File: src/rtl/rs232_pkg.sv
// Shared types and constants for the RS232 receiver: FSM state encoding,
// default clock/baud values and the bit-period divisor helper.
package rs232_pkg;

  typedef enum logic [2:0] {
    IDLE  = 3'd0,
    START = 3'd1,
    DATA  = 3'd2,
    STOP  = 3'd3,
    BREAK = 3'd4
  } rs232_state_e;

  localparam int unsigned CLOCK_FREQ_DEF = 50_000_000;
  localparam int unsigned BAUD_FAST_DEF  = 115_200;
  localparam int unsigned BAUD_SLOW_DEF  = 9_600;

  // Clock cycles per bit; integer division truncates.
  function automatic int unsigned div_of(input int unsigned clock_freq,
                                         input int unsigned baud);
    return clock_freq / baud;
  endfunction

  localparam int unsigned CNT_W_DEF = $clog2(div_of(CLOCK_FREQ_DEF, BAUD_SLOW_DEF));

endpackage

File: src/rtl/rs232_rx_sync.sv
// Two-flop synchroniser for rxd plus the sample-value path. With
// RS232_RX_MAJORITY_EN defined the sample is a 2-of-3 vote over the last three rxd_s values.
module rs232_rx_sync (
  input  logic clk,
  input  logic rst,
  input  logic rxd_i,
  output logic rxd_s_o,
  output logic sample_val_o
);

  logic meta_q;
  logic sync_q;

  always_ff @(posedge clk) begin
    if (rst) begin
      meta_q <= 1'b1;
      sync_q <= 1'b1;
    end else begin
      meta_q <= rxd_i;
      sync_q <= meta_q;
    end
  end

  assign rxd_s_o = sync_q;

`ifdef RS232_RX_MAJORITY_EN
  logic hist1_q;
  logic hist2_q;

  always_ff @(posedge clk) begin
    if (rst) begin
      hist1_q <= 1'b1;
      hist2_q <= 1'b1;
    end else begin
      hist1_q <= sync_q;
      hist2_q <= hist1_q;
    end
  end

  // Vote is combinational on registered history, so sample latency is unchanged.
  assign sample_val_o = (sync_q & hist1_q) | (sync_q & hist2_q) | (hist1_q & hist2_q);
`else
  assign sample_val_o = sync_q;
`endif

endmodule

File: src/rtl/rs232_rx.sv
// RS232 8N1 receiver: start-edge detect, mid-bit sampling, LSB-first shift,
// stop-bit check. Optional majority sampling via RS232_RX_MAJORITY_EN.
module rs232_rx
  import rs232_pkg::*;
#(
  parameter int unsigned clock_freq = CLOCK_FREQ_DEF,
  parameter int unsigned baud_fast  = BAUD_FAST_DEF,
  parameter int unsigned baud_slow  = BAUD_SLOW_DEF
) (
  input  logic         clk,
  input  logic         rst,
  input  logic         fsel,
  input  logic         rxd,
  output logic [7:0]   data,
  output logic         rdy,
  output logic         ferr,
  output rs232_state_e state_dbg
);

  localparam int unsigned DIV_FAST = div_of(clock_freq, baud_fast);
  localparam int unsigned DIV_SLOW = div_of(clock_freq, baud_slow);
  localparam int unsigned CNT_W    = $clog2(DIV_SLOW);

  localparam logic [CNT_W-1:0] FULL_FAST = CNT_W'(DIV_FAST - 1);
  localparam logic [CNT_W-1:0] FULL_SLOW = CNT_W'(DIV_SLOW - 1);
  localparam logic [CNT_W-1:0] HALF_FAST = CNT_W'(DIV_FAST / 2 - 1);
  localparam logic [CNT_W-1:0] HALF_SLOW = CNT_W'(DIV_SLOW / 2 - 1);

  logic rxd_s;
  logic sample_val;

  rs232_rx_sync u_sync (
    .clk          (clk),
    .rst          (rst),
    .rxd_i        (rxd),
    .rxd_s_o      (rxd_s),
    .sample_val_o (sample_val)
  );

  rs232_state_e     state_q, state_d;
  logic [CNT_W-1:0] cnt_q, cnt_d;
  logic [2:0]       bitcnt_q, bitcnt_d;
  logic [7:0]       shreg_q, shreg_d;
  logic [7:0]       data_q, data_d;
  logic             rdy_q, rdy_d;
  logic             ferr_q, ferr_d;

  logic [CNT_W-1:0] full_ld;
  logic [CNT_W-1:0] half_ld;
  logic             expired;

  // fsel only matters at the moment a reload value is taken.
  always_comb begin
    full_ld = fsel ? FULL_SLOW : FULL_FAST;
    half_ld = fsel ? HALF_SLOW : HALF_FAST;
    expired = (cnt_q == '0);
  end

  always_comb begin
    state_d  = state_q;
    cnt_d    = cnt_q;
    bitcnt_d = bitcnt_q;
    shreg_d  = shreg_q;
    data_d   = data_q;
    rdy_d    = 1'b0;
    ferr_d   = 1'b0;
    unique case (state_q)
      IDLE: begin
        if (!rxd_s) begin
          state_d = START;
          cnt_d   = half_ld;
        end
      end
      START: begin
        if (expired) begin
          if (!sample_val) begin
            state_d  = DATA;
            bitcnt_d = 3'd0;
            cnt_d    = full_ld;
          end else begin
            state_d = IDLE;
          end
        end else begin
          cnt_d = cnt_q - CNT_W'(1);
        end
      end
      DATA: begin
        if (expired) begin
          shreg_d  = {sample_val, shreg_q[7:1]};
          cnt_d    = full_ld;
          bitcnt_d = bitcnt_q + 3'd1;
          if (bitcnt_q == 3'd7) begin
            state_d = STOP;
          end
        end else begin
          cnt_d = cnt_q - CNT_W'(1);
        end
      end
      STOP: begin
        if (expired) begin
          if (sample_val) begin
            data_d  = shreg_q;
            rdy_d   = 1'b1;
            state_d = IDLE;
          end else begin
            ferr_d  = 1'b1;
            state_d = BREAK;
          end
        end else begin
          cnt_d = cnt_q - CNT_W'(1);
        end
      end
      BREAK: begin
        // A line held low must rise before another frame can start.
        if (rxd_s) begin
          state_d = IDLE;
        end
      end
      default: state_d = IDLE;
    endcase
  end

  always_ff @(posedge clk) begin
    if (rst) begin
      state_q  <= IDLE;
      cnt_q    <= '0;
      bitcnt_q <= 3'd0;
      shreg_q  <= 8'h00;
      data_q   <= 8'h00;
      rdy_q    <= 1'b0;
      ferr_q   <= 1'b0;
    end else begin
      state_q  <= state_d;
      cnt_q    <= cnt_d;
      bitcnt_q <= bitcnt_d;
      shreg_q  <= shreg_d;
      data_q   <= data_d;
      rdy_q    <= rdy_d;
      ferr_q   <= ferr_d;
    end
  end

  // rdy/ferr are one-cycle strobes with no ready: the consumer takes data in the rdy cycle.
  assign data      = data_q;
  assign rdy       = rdy_q;
  assign ferr      = ferr_q;
  assign state_dbg = state_q;

endmodule

File: config.mk
export PLATFORM = ihp-sg13g2
export DESIGN_NAME = rs232_rx
export DESIGN_NICKNAME = d
export VERILOG_FILES = /design/src/rtl/rs232_pkg.sv /design/src/rtl/rs232_rx_sync.sv /design/src/rtl/rs232_rx.sv
export SDC_FILE = /design/constraint.sdc
export NUM_CORES = 1
export LEC_CHECK = 0
export ABC_CLOCK_PERIOD_IN_PS = 1420
export BUFFER_PORTS_ARGS = -buffer_cell sg13g2_buf_2
export CORE_MARGIN = 17
export CORE_UTILIZATION = 25
export CTS_CLUSTER_SIZE = 6
export DETAILED_ROUTE_END_ITERATION = 10
export GPL_TIMING_DRIVEN = 0
export PLACE_DENSITY = 0.38
export SLEW_MARGIN = 20
export SYNTH_ARGS = -nofsm -noshare
export SYNTH_HDL_FRONTEND = slang
export SYNTH_SLANG_ARGS = --single-unit
File: constraint.sdc
create_clock -name clk -period 1.42 [get_ports clk]
set_clock_uncertainty 0.1 [all_clocks]
set_input_delay 0.284 -clock clk [delete_from_list [all_inputs] [get_ports clk]]
set_output_delay 0.284 -clock clk [all_outputs]
set_load 0.03 [all_outputs]
==> results.json, run 1 <==
{
  "layout.nets": 400,
  "clk_latency_ps": 230,
  "drtIter0Drc": 71,
  "rsz0062_at_grt": "true",
  "fin_ws_ps": -124,
  "area_delta_synth_final_pct": 42.3,
  "taps": 0,
  "cts_sinks": 39,
  "port_buffers": 16,
  "status": "complete, but fails checks",
  "drv_fanout": 0,
  "setup_viol": 30,
  "hold_viol": 0,
  "drv_slew": 0,
  "cp_cell_sequence": "or4_1, buf_8, nor4_2, buf_1, a221oi_1, buf_2, buf_8, buf_16, buf_16, a22oi_1, nor2_1",
  "antenna_found_initial": 0,
  "hold_slack_ps": 124,
  "power-per-cell-area_nw_per_um2": 471,
  "fin_crit_ps": 1540,
  "drc": 0,
  "failed_checks": "setup timing",
  "cts-htree-levels": 3,
  "fin_area_sq_um": 5750,
  "cellLeakagePower_nw": 648,
  "worstSetupEndpointType": "register",
  "ir_worst_vdd_v": 0.00642,
  "fin_tns_setup_ps": -2190,
  "layout-drive-gt1-share": 0.320,
  "min_period_over_period": 1.09,
  "ctsHoldBuffers": 0,
  "synthCells": 256,
  "initial_core_util": 0.255,
  "worst-path-buf-inv": 6,
  "routed_wl_mm": 9.93,
  "slew_headroom": 0.887,
  "ys_types": 33,
  "diodes": 0,
  "yosysSeqAreaShare": 0.473,
  "place_area_sq_um": 4570,
  "worst_ep_arrival_time_ps": 1550,
  "die_area_sq_um": 25900,
  "dieWidth_microns": 161,
  "power_mw": 2.71,
  "post_drt_wl_per_cell_microns": 24.8,
  "ys_ff_latch": 39,
  "cp_max_fo": 8,
  "rows": 33,
  "synth_warnings": 1,
  "via_per_inst": 5.49,
  "pre_cts_ws_ps": -468,
  "clock_path_buffers": 2,
  "clk_pin_slew_ps": 50,
  "ys.flop_type": "dfrbpq_1",
  "cts_made_buffers": 9,
  "cts_tree": "built",
  "die_y_microns": 161,
  "fmax_mhz": 648,
  "path_delay_family": "buffers and inverters",
  "grt_first_pass_wirelength_mm": 15.2,
  "path_class": "register to register",
  "core-area_sq_um": 15800,
  "gp_congestion": 0.459,
  "grt_pass1_vias": 2267,
  "hpwlAfterDp_mm": 6.74,
  "cp.required_ps": 1420,
  "first_pass_iters": 4,
  "worst_pin_slew_ps": 283,
  "ios": 17,
  "grt_start_max_net_pins": 9,
  "drv_cap": 0,
  "min_path_type": "input pin to register",
  "fillers": 1081,
  "grt.total_usage": 0.0529,
  "vias": 2194,
  "final_antenna_net_count": 0,
  "slowest_stage": "or4_1",
  "max_stage_delay_ps": 220,
  "synth.avg_cell_area_sq_um": 15.8,
  "synth_area_sq_um": 4040,
  "cp-start-kind": "register",
  "grt-ovfl-total": 0,
  "cts-root-buf": "buf_4"
}
-- cell families after synthesis --
group | after synthesis | share of synthesized area
buffers and inverters | 20 | 0.0409
AND/OR/NAND/NOR | 124 | 0.281
XOR/XNOR | 2 | 0.00719
AO/OA/AOI/OAI | 60 | 0.151
multiplexers | 10 | 0.0449
flip-flops | 39 | 0.473
other | 1 | 0.00180
-- final cells by class --
cell class	count	area, sq um	share of cell area
Clock inverter	1	5.44	0.000947
Buffer	14	178	0.0309
Clock buffer	14	167	0.0290
Inverter	5	27.2	0.00474
Sequential cell	39	1930	0.336
Multi-Input combinational cell	196	2210	0.385
Timing Repair Buffer	92	942	0.164
Tie cell	39	283	0.0493
-- worst register-to-register path, stage delays in order, from the launching register on --
cell	delay (ps)
dfrbpq_2	190
or4_1	220
buf_8	90
nor4_2	170
buf_1	110
a221oi_1	70
buf_2	110
buf_8	90
buf_16	80
buf_16	70
a22oi_1	70
nor2_1	50
-- through the flow --
step	cells	utilization
floorplan	294	-
global placement	310	0.282
detailed placement	325	0.289
CTS	381	0.333
global route	400	0.364
finish	400	0.364
-- path summary, 6_finish.rpt --
check | cells past startpoint | startpoint | end | slack (ps)
worst max-delay path | 11 | cnt_q[0] | cnt_q[4] | -120
worst min-delay path | 2 | rxd | u_sync.meta_q | 120
worst max register to register | 11 | cnt_q[0] | cnt_q[4] | -120
worst min register to register | 1 | u_sync.meta_q | u_sync.rxd_s_o | 190
-- cell usage after synthesis, types with 6 or more instances --
cell      instances  share of area
a21oi_1          27          0.061
nand3_1           7          0.016
mux2_1           10          0.045
buf_1            10          0.018
o21ai_1          17          0.038
or2_1             6          0.013
dfrbpq_1         39           0.47
nor3_1           11          0.025
nor2_1           22          0.040
a221oi_1          8          0.029
nor4_1            7          0.019
nor2b_1          13          0.029
nand2_1          30          0.054
-- where the power goes --
part / switching, mW / internal (mW)
Clock: 0.279 / 0.274
Sequential: 0.0288 / 1.53
Combinational: 0.311 / 0.280
-- registers in the layout (all words and copies together) (netlist names) --
name            count
u_sync.rxd_s_o      1
state_dbg           3
shreg_q             8
cnt_q              13
ferr                1
bitcnt_q            3
rdy                 1
u_sync.meta_q       1
data                8
-- repair_timing --
item	CTS	global route
setup endpoints to repair	36	35
setup buffers	42	25
gates resized for setup	40	62
pin swaps	21	23
-- per-layer routing --
| layer | global-route usage | wire, microns | part of all wire | up-vias |
|---|---|---|---|---|
| Metal5 | 0 | 0 | 0 | - |
| Metal4 | 0 | 247 | 0.025 | 0 |
| Metal3 | 0.0877 | 4500 | 0.45 | 27 |
| Metal2 | 0.128 | 5180 | 0.52 | 974 |
| Metal1 | - | - | - | 1193 |
-- layout by cell type, fill, tap and decap left out, types with 3 or more instances in the layout --
cell	netlist	routed
a21oi_1	27	10
a21oi_2	0	17
a221oi_1	8	8
a22oi_1	5	5
and2_1	3	3
and3_1	3	3
buf_1	10	61
buf_16	0	3
buf_2	3	36
buf_4	1	10
buf_8	1	10
dfrbpq_1	39	28
dfrbpq_2	0	11
inv_1	5	6
mux2_1	10	10
nand2_1	30	14
nand2_2	2	18
nand2b_1	5	4
nand3_1	7	7
nand3b_1	3	3
nor2_1	22	17
nor2_2	2	7
nor2b_1	13	10
nor2b_2	0	3
nor3_1	11	7
nor3_2	1	5
nor4_1	7	3
nor4_2	2	6
o21ai_1	17	17
or2_1	6	6
or4_1	3	3
tiehi	1	39
No activity file was read; power rests on OpenSTA's default activity.
==> run 2, diff against run 1 <==
--- a/config.mk
+++ b/config.mk
@@ -7,12 +7,12 @@
 export LEC_CHECK = 0
 export ABC_CLOCK_PERIOD_IN_PS = 1420
 export BUFFER_PORTS_ARGS = -buffer_cell sg13g2_buf_2
-export CORE_MARGIN = 17
-export CORE_UTILIZATION = 25
+export CORE_MARGIN = 18
+export CORE_UTILIZATION = 54
 export CTS_CLUSTER_SIZE = 6
 export DETAILED_ROUTE_END_ITERATION = 10
 export GPL_TIMING_DRIVEN = 0
-export PLACE_DENSITY = 0.38
+export PLACE_DENSITY = 0.75
 export SLEW_MARGIN = 20
 export SYNTH_ARGS = -nofsm -noshare
 export SYNTH_HDL_FRONTEND = slang
==> results.json, run 2 (same netlist as run 1, synthesis figures left out) <==
{
  "cts-htree-levels": 3,
  "fin_util": 0.787,
  "cts_tree": "built",
  "first_pass_iters": 5,
  "hold_viol": 0,
  "fillers": 276,
  "power-per-cell-area_nw_per_um2": 479,
  "top_register": "cnt_q",
  "grt_start_max_net_pins": 9,
  "status": "complete, but fails checks",
  "fin_ws_ps": -110,
  "layout-drive-gt1-share": 0.233,
  "gp_congestion": 0.506,
  "cp-start-kind": "register",
  "cp_max_fo": 4,
  "clk_latency_ps": 230,
  "diodes": 0,
  "min_period_over_period": 1.08,
  "rsz0062_at_grt": "true",
  "antenna_found_initial": 0,
  "dieWidth_microns": 122,
  "grt-ovfl-total": 0,
  "taps": 0,
  "slew_headroom": 0.896,
  "worst_ep_arrival_time_ps": 1530,
  "failed_checks": "setup timing",
  "die_y_microns": 122,
  "drtIter0Drc": 235,
  "hold_slack_ps": 122,
  "drv_cap": 0,
  "ir_worst_vdd_v": 0.00626,
  "drc": 0,
  "clk_pin_slew_ps": 40,
  "routed_wl_mm": 9.48,
  "worst_pin_slew_ps": 262,
  "cp.required_ps": 1420,
  "via_per_inst": 6.00,
  "mostFrequentLayoutCells": "80 x buf_1, 39 x tiehi, 29 x buf_2, 29 x dfrbpq_1, 26 x nand2_1",
  "hpwlAfterDp_mm": 5.79,
  "cts_made_buffers": 9,
  "grt.total_usage": 0.0835,
  "core-area_sq_um": 7150,
  "cellLeakagePower_nw": 137,
  "ctsHoldBuffers": 0,
  "fmax_mhz": 654,
  "fin_crit_ps": 1530,
  "area_delta_synth_final_pct": 39.3,
  "final_common_cell": "buf_1",
  "fin_tns_setup_ps": -977,
  "worstSetupEndpointType": "register",
  "grt_pass1_vias": 2290,
  "pre_cts_ws_ps": -423,
  "largest_register_ffs": 13,
  "cts_sinks": 39,
  "final_antenna_net_count": 0,
  "vias": 2446,
  "path_class": "register to register",
  "post_drt_wl_per_cell_microns": 23.2,
  "min_path_type": "input pin to register",
  "clock_path_buffers": 2,
  "ios": 17,
  "rows": 22,
  "grt_first_pass_wirelength_mm": 14.3,
  "cts-root-buf": "buf_4",
  "port_buffers": 16,
  "initial_core_util": 0.565,
  "drv_slew": 0,
  "drv_fanout": 0,
  "die_area_sq_um": 15000,
  "layout.nets": 407,
  "setup_viol": 27
}
run 2: cell count changes in the layout (fill, tap and decap cells not counted), moves of 2 or more:
cell | previous run | this run
a21oi_2 | 17 | 7
a21oi_1 | 10 | 20
buf_2 | 36 | 29
buf_1 | 61 | 80
buf_8 | 10 | 8
nand2_1 | 14 | 26
nand2_2 | 18 | 6
run 2: power by group:
part | internal, mW | switching, mW | total [mW]
clock | 0.282 | 0.273 | 0.555
sequential | 1.53 | 0.0327 | 1.57
combinational | 0.262 | 0.312 | 0.574
total | 2.08 | 0.618 | 2.69
run 2: per-layer routing:
| layer | global-route usage | routed length (microns) | vias up |
|---|---|---|---|
| Metal5 | 0 | 34 | - |
| Metal4 | 0.00216 | 863 | 4 |
| Metal3 | 0.128 | 3970 | 184 |
| Metal2 | 0.215 | 4610 | 1056 |
| Metal1 | - | - | 1202 |
run 2: what timing repair did:
item	in CTS	in global routing
pin swaps	26	19
endpoints found under the hold margin	0	0
setup buffers	50	21
endpoints found under the setup margin	34	34
resized for setup	52	22
run 2: final timing paths:
check,slack (ps),to,startpoint,depth (start not counted)
worst min-delay path,120,u_sync.meta_q,rxd,2
worst max-delay path,-110,cnt_q[7],cnt_q[1],9
worst min register to register,190,u_sync.rxd_s_o,u_sync.meta_q,1
worst max register to register,-110,cnt_q[7],cnt_q[1],9
run 2: critical path: stages, from the launching register on:
cell      delay, ps
dfrbpq_2        200
or4_1           230
buf_8            90
nor3_2          130
nand2_2         130
buf_2           110
buf_1            90
a22oi_1         120
a221oi_1        120
nor3_1           90
run 2: per-stage QoR:
step | instance area (sq um) | instances | total power [mW]
after detailed placement | 4570 | 325 | 1.91
after CTS | 5370 | 388 | 2.61
after global placement | 4460 | 310 | 1.89
after global routing | 5620 | 408 | 2.79
final | 5620 | 408 | 2.69
after floorplan | 4320 | 294 | 1.82
run 2: cell type report:
cell class | instances | area (sq um) | share of cell area
buffer | 12 | 145 | 0.0258
clock buffer | 15 | 174 | 0.0310
clock inverter | 1 | 5.44 | 0.000968
inverter | 5 | 27.2 | 0.00484
multi-input combinational | 196 | 2120 | 0.378
sequential | 39 | 1930 | 0.343
tie | 39 | 283 | 0.0503
timing repair buffer | 101 | 934 | 0.166
==> run 3, diff against run 2 <==
--- a/config.mk
+++ b/config.mk
@@ -13,7 +13,7 @@
 export DETAILED_ROUTE_END_ITERATION = 10
 export GPL_TIMING_DRIVEN = 0
 export PLACE_DENSITY = 0.75
-export SLEW_MARGIN = 20
+export REMOVE_ABC_BUFFERS = 1
 export SYNTH_ARGS = -nofsm -noshare
 export SYNTH_HDL_FRONTEND = slang
 export SYNTH_SLANG_ARGS = --single-unit
==> results.json, run 3 (same netlist as run 1, synthesis figures left out) <==
{
  "status": "complete, but fails checks",
  "failed_checks": "setup timing",
  "ir_worst_vdd_v": 0.0112,
  "p_sw_frac": 0.227,
  "clock_path_buffers": 2,
  "drtIter0Drc": 252,
  "path_class": "register to register",
  "hold_depth": 2,
  "fillers": 303,
  "min_path_type": "input pin to register",
  "worst_ep_arrival_time_ps": 1480,
  "slew_headroom": 0.903,
  "initial_core_util": 0.565,
  "worst_pin_slew_ps": 244,
  "diodes": 0,
  "ios": 17,
  "hold_end": "u_sync.meta_q",
  "cp-start-kind": "register",
  "grt_pass1_vias": 2111,
  "drv_fanout": 0,
  "min_period_over_period": 1.05,
  "p_comb_frac": 0.206,
  "drc": 0,
  "dieWidth_microns": 122,
  "top_register": "cnt_q",
  "clk_latency_ps": 230,
  "grt.total_usage": 0.0738,
  "cts_made_buffers": 9,
  "grt_start_max_net_pins": 9,
  "r2r_setup_slack_ps": -70,
  "cts_tree": "built",
  "first_pass_iters": 5,
  "r2r_start": "cnt_q[3]",
  "final_common_cell": "buf_1",
  "via_per_inst": 6.23,
  "area_delta_synth_final_pct": 32.1,
  "clk_pin_slew_ps": 50,
  "power-per-cell-area_nw_per_um2": 486,
  "largest_register_ffs": 13,
  "layout-drive-gt1-share": 0.242,
  "taps": 0,
  "routed_wl_mm": 8.88,
  "grt_first_pass_wirelength_mm": 12.6,
  "cts_sinks": 39,
  "cp.required_ps": 1410,
  "post_drt_wl_per_cell_microns": 23.1,
  "final_antenna_net_count": 0,
  "p_switching_mw": 0.589,
  "seq_area_sq_um": 1930,
  "reg2reg_to": "cnt_q[1]",
  "fin_tns_setup_ps": -314,
  "gp_congestion": 0.455,
  "cts-root-buf": "buf_4",
  "antenna_found_initial": 0,
  "layout.nets": 390,
  "core-area_sq_um": 7150,
  "place_area_sq_um": 4480,
  "power.share.clock": 0.189,
  "rows": 22,
  "vias": 2400,
  "multi_input_area_sq_um": 2080,
  "hpwlAfterDp_mm": 5.27,
  "port_buffers": 16,
  "power_mw": 2.59,
  "min_from": "rxd",
  "cp_max_fo": 4,
  "mostFrequentLayoutCells": "56 x buf_1, 39 x tiehi, 30 x buf_2",
  "hold_viol": 0,
  "setup_viol": 11,
  "die_area_sq_um": 15000,
  "drv_cap": 0,
  "fin_crit_ps": 1490,
  "fin_ws_ps": -74.6,
  "die_y_microns": 122,
  "ctsHoldBuffers": 0,
  "grt-ovfl-total": 0,
  "cellLeakagePower_nw": 148,
  "fin_area_sq_um": 5330,
  "drv_slew": 0,
  "rsz0062_at_grt": "true",
  "power_frac_seq": 0.606,
  "ff2ff_path_depth": 8,
  "cts-htree-levels": 3,
  "worstSetupEndpointType": "register",
  "fmax_mhz": 669,
  "p_int_mw": 2.00
}
==> run 3: layout make-up <==
type                       count  area share
clock buffer                   9      0.0245
timing repair buffer          96       0.165
tie                           39      0.0531
inverter                       5     0.00510
sequential                    39       0.363
multi-input combinational    196       0.389
clock inverter                 1     0.00102
==> run 3: routing by layer <==
layer / global-route usage / share of wire / vias up / wire length (microns)
Metal3: 0.108 / 0.39 / 154 / 3440
Metal5: 0 / 0.0050 / - / 44
Metal1: - / - / 1162 / -
Metal2: 0.194 / 0.52 / 1075 / 4600
Metal4: 0.00494 / 0.090 / 9 / 799
==> run 3: worst max-delay path by stage <==
stage                to  slack, ps    startpoint
5_1_grt        cnt_q[8]       -150      cnt_q[2]
3_5_place_dp    data[4]       -420      cnt_q[1]
4_1_cts         data[4]        0.4      cnt_q[8]
3_3_place_gp   cnt_q[6]       -700  state_dbg[0]
6_report       cnt_q[1]        -70      cnt_q[3]
2_1_floorplan  cnt_q[6]       -390  state_dbg[0]
==> run 3: metrics by stage <==
stage | cells | hold slack (ps) | util | setup slack (ps)
6_report | 385 | 121 | 0.747 | -74.6
5_1_grt | 385 | 98.8 | 0.747 | -148
4_1_cts | 356 | 106 | 0.694 | 0.397
3_5_place_dp | 317 | 180 | 0.627 | -416
3_3_place_gp | 295 | 169 | 0.605 | -697
2_1_floorplan | 279 | 166 | - | -391
==> run 3: timing repair <==
item / 4_1_cts / 5_1_grt
pin swaps: 16 / 34
setup buffers: 30 / 35
resized for setup: 31 / 38
endpoints found under the setup margin: 36 / 33
==> run 3: power groups by stage <==
stage / Sequential, mW / Clock, mW / Combinational, mW
5_1_grt: 1.57 / 0.536 / 0.574
3_3_place_gp: 1.58 / 0 / 0.295
2_1_floorplan: 1.57 / 0 / 0.228
4_1_cts: 1.57 / 0.497 / 0.422
6_report: 1.57 / 0.490 / 0.533
3_5_place_dp: 1.58 / 0 / 0.314
==> run 3: critical path, cell delays in order (launching register included) <==
cell,delay [ps]
dfrbpq_2,210
or4_1,220
buf_2,100
nor3_2,140
buf_2,140
nand3_1,130
nand3_1,90
a21oi_1,80
nor4_1,130
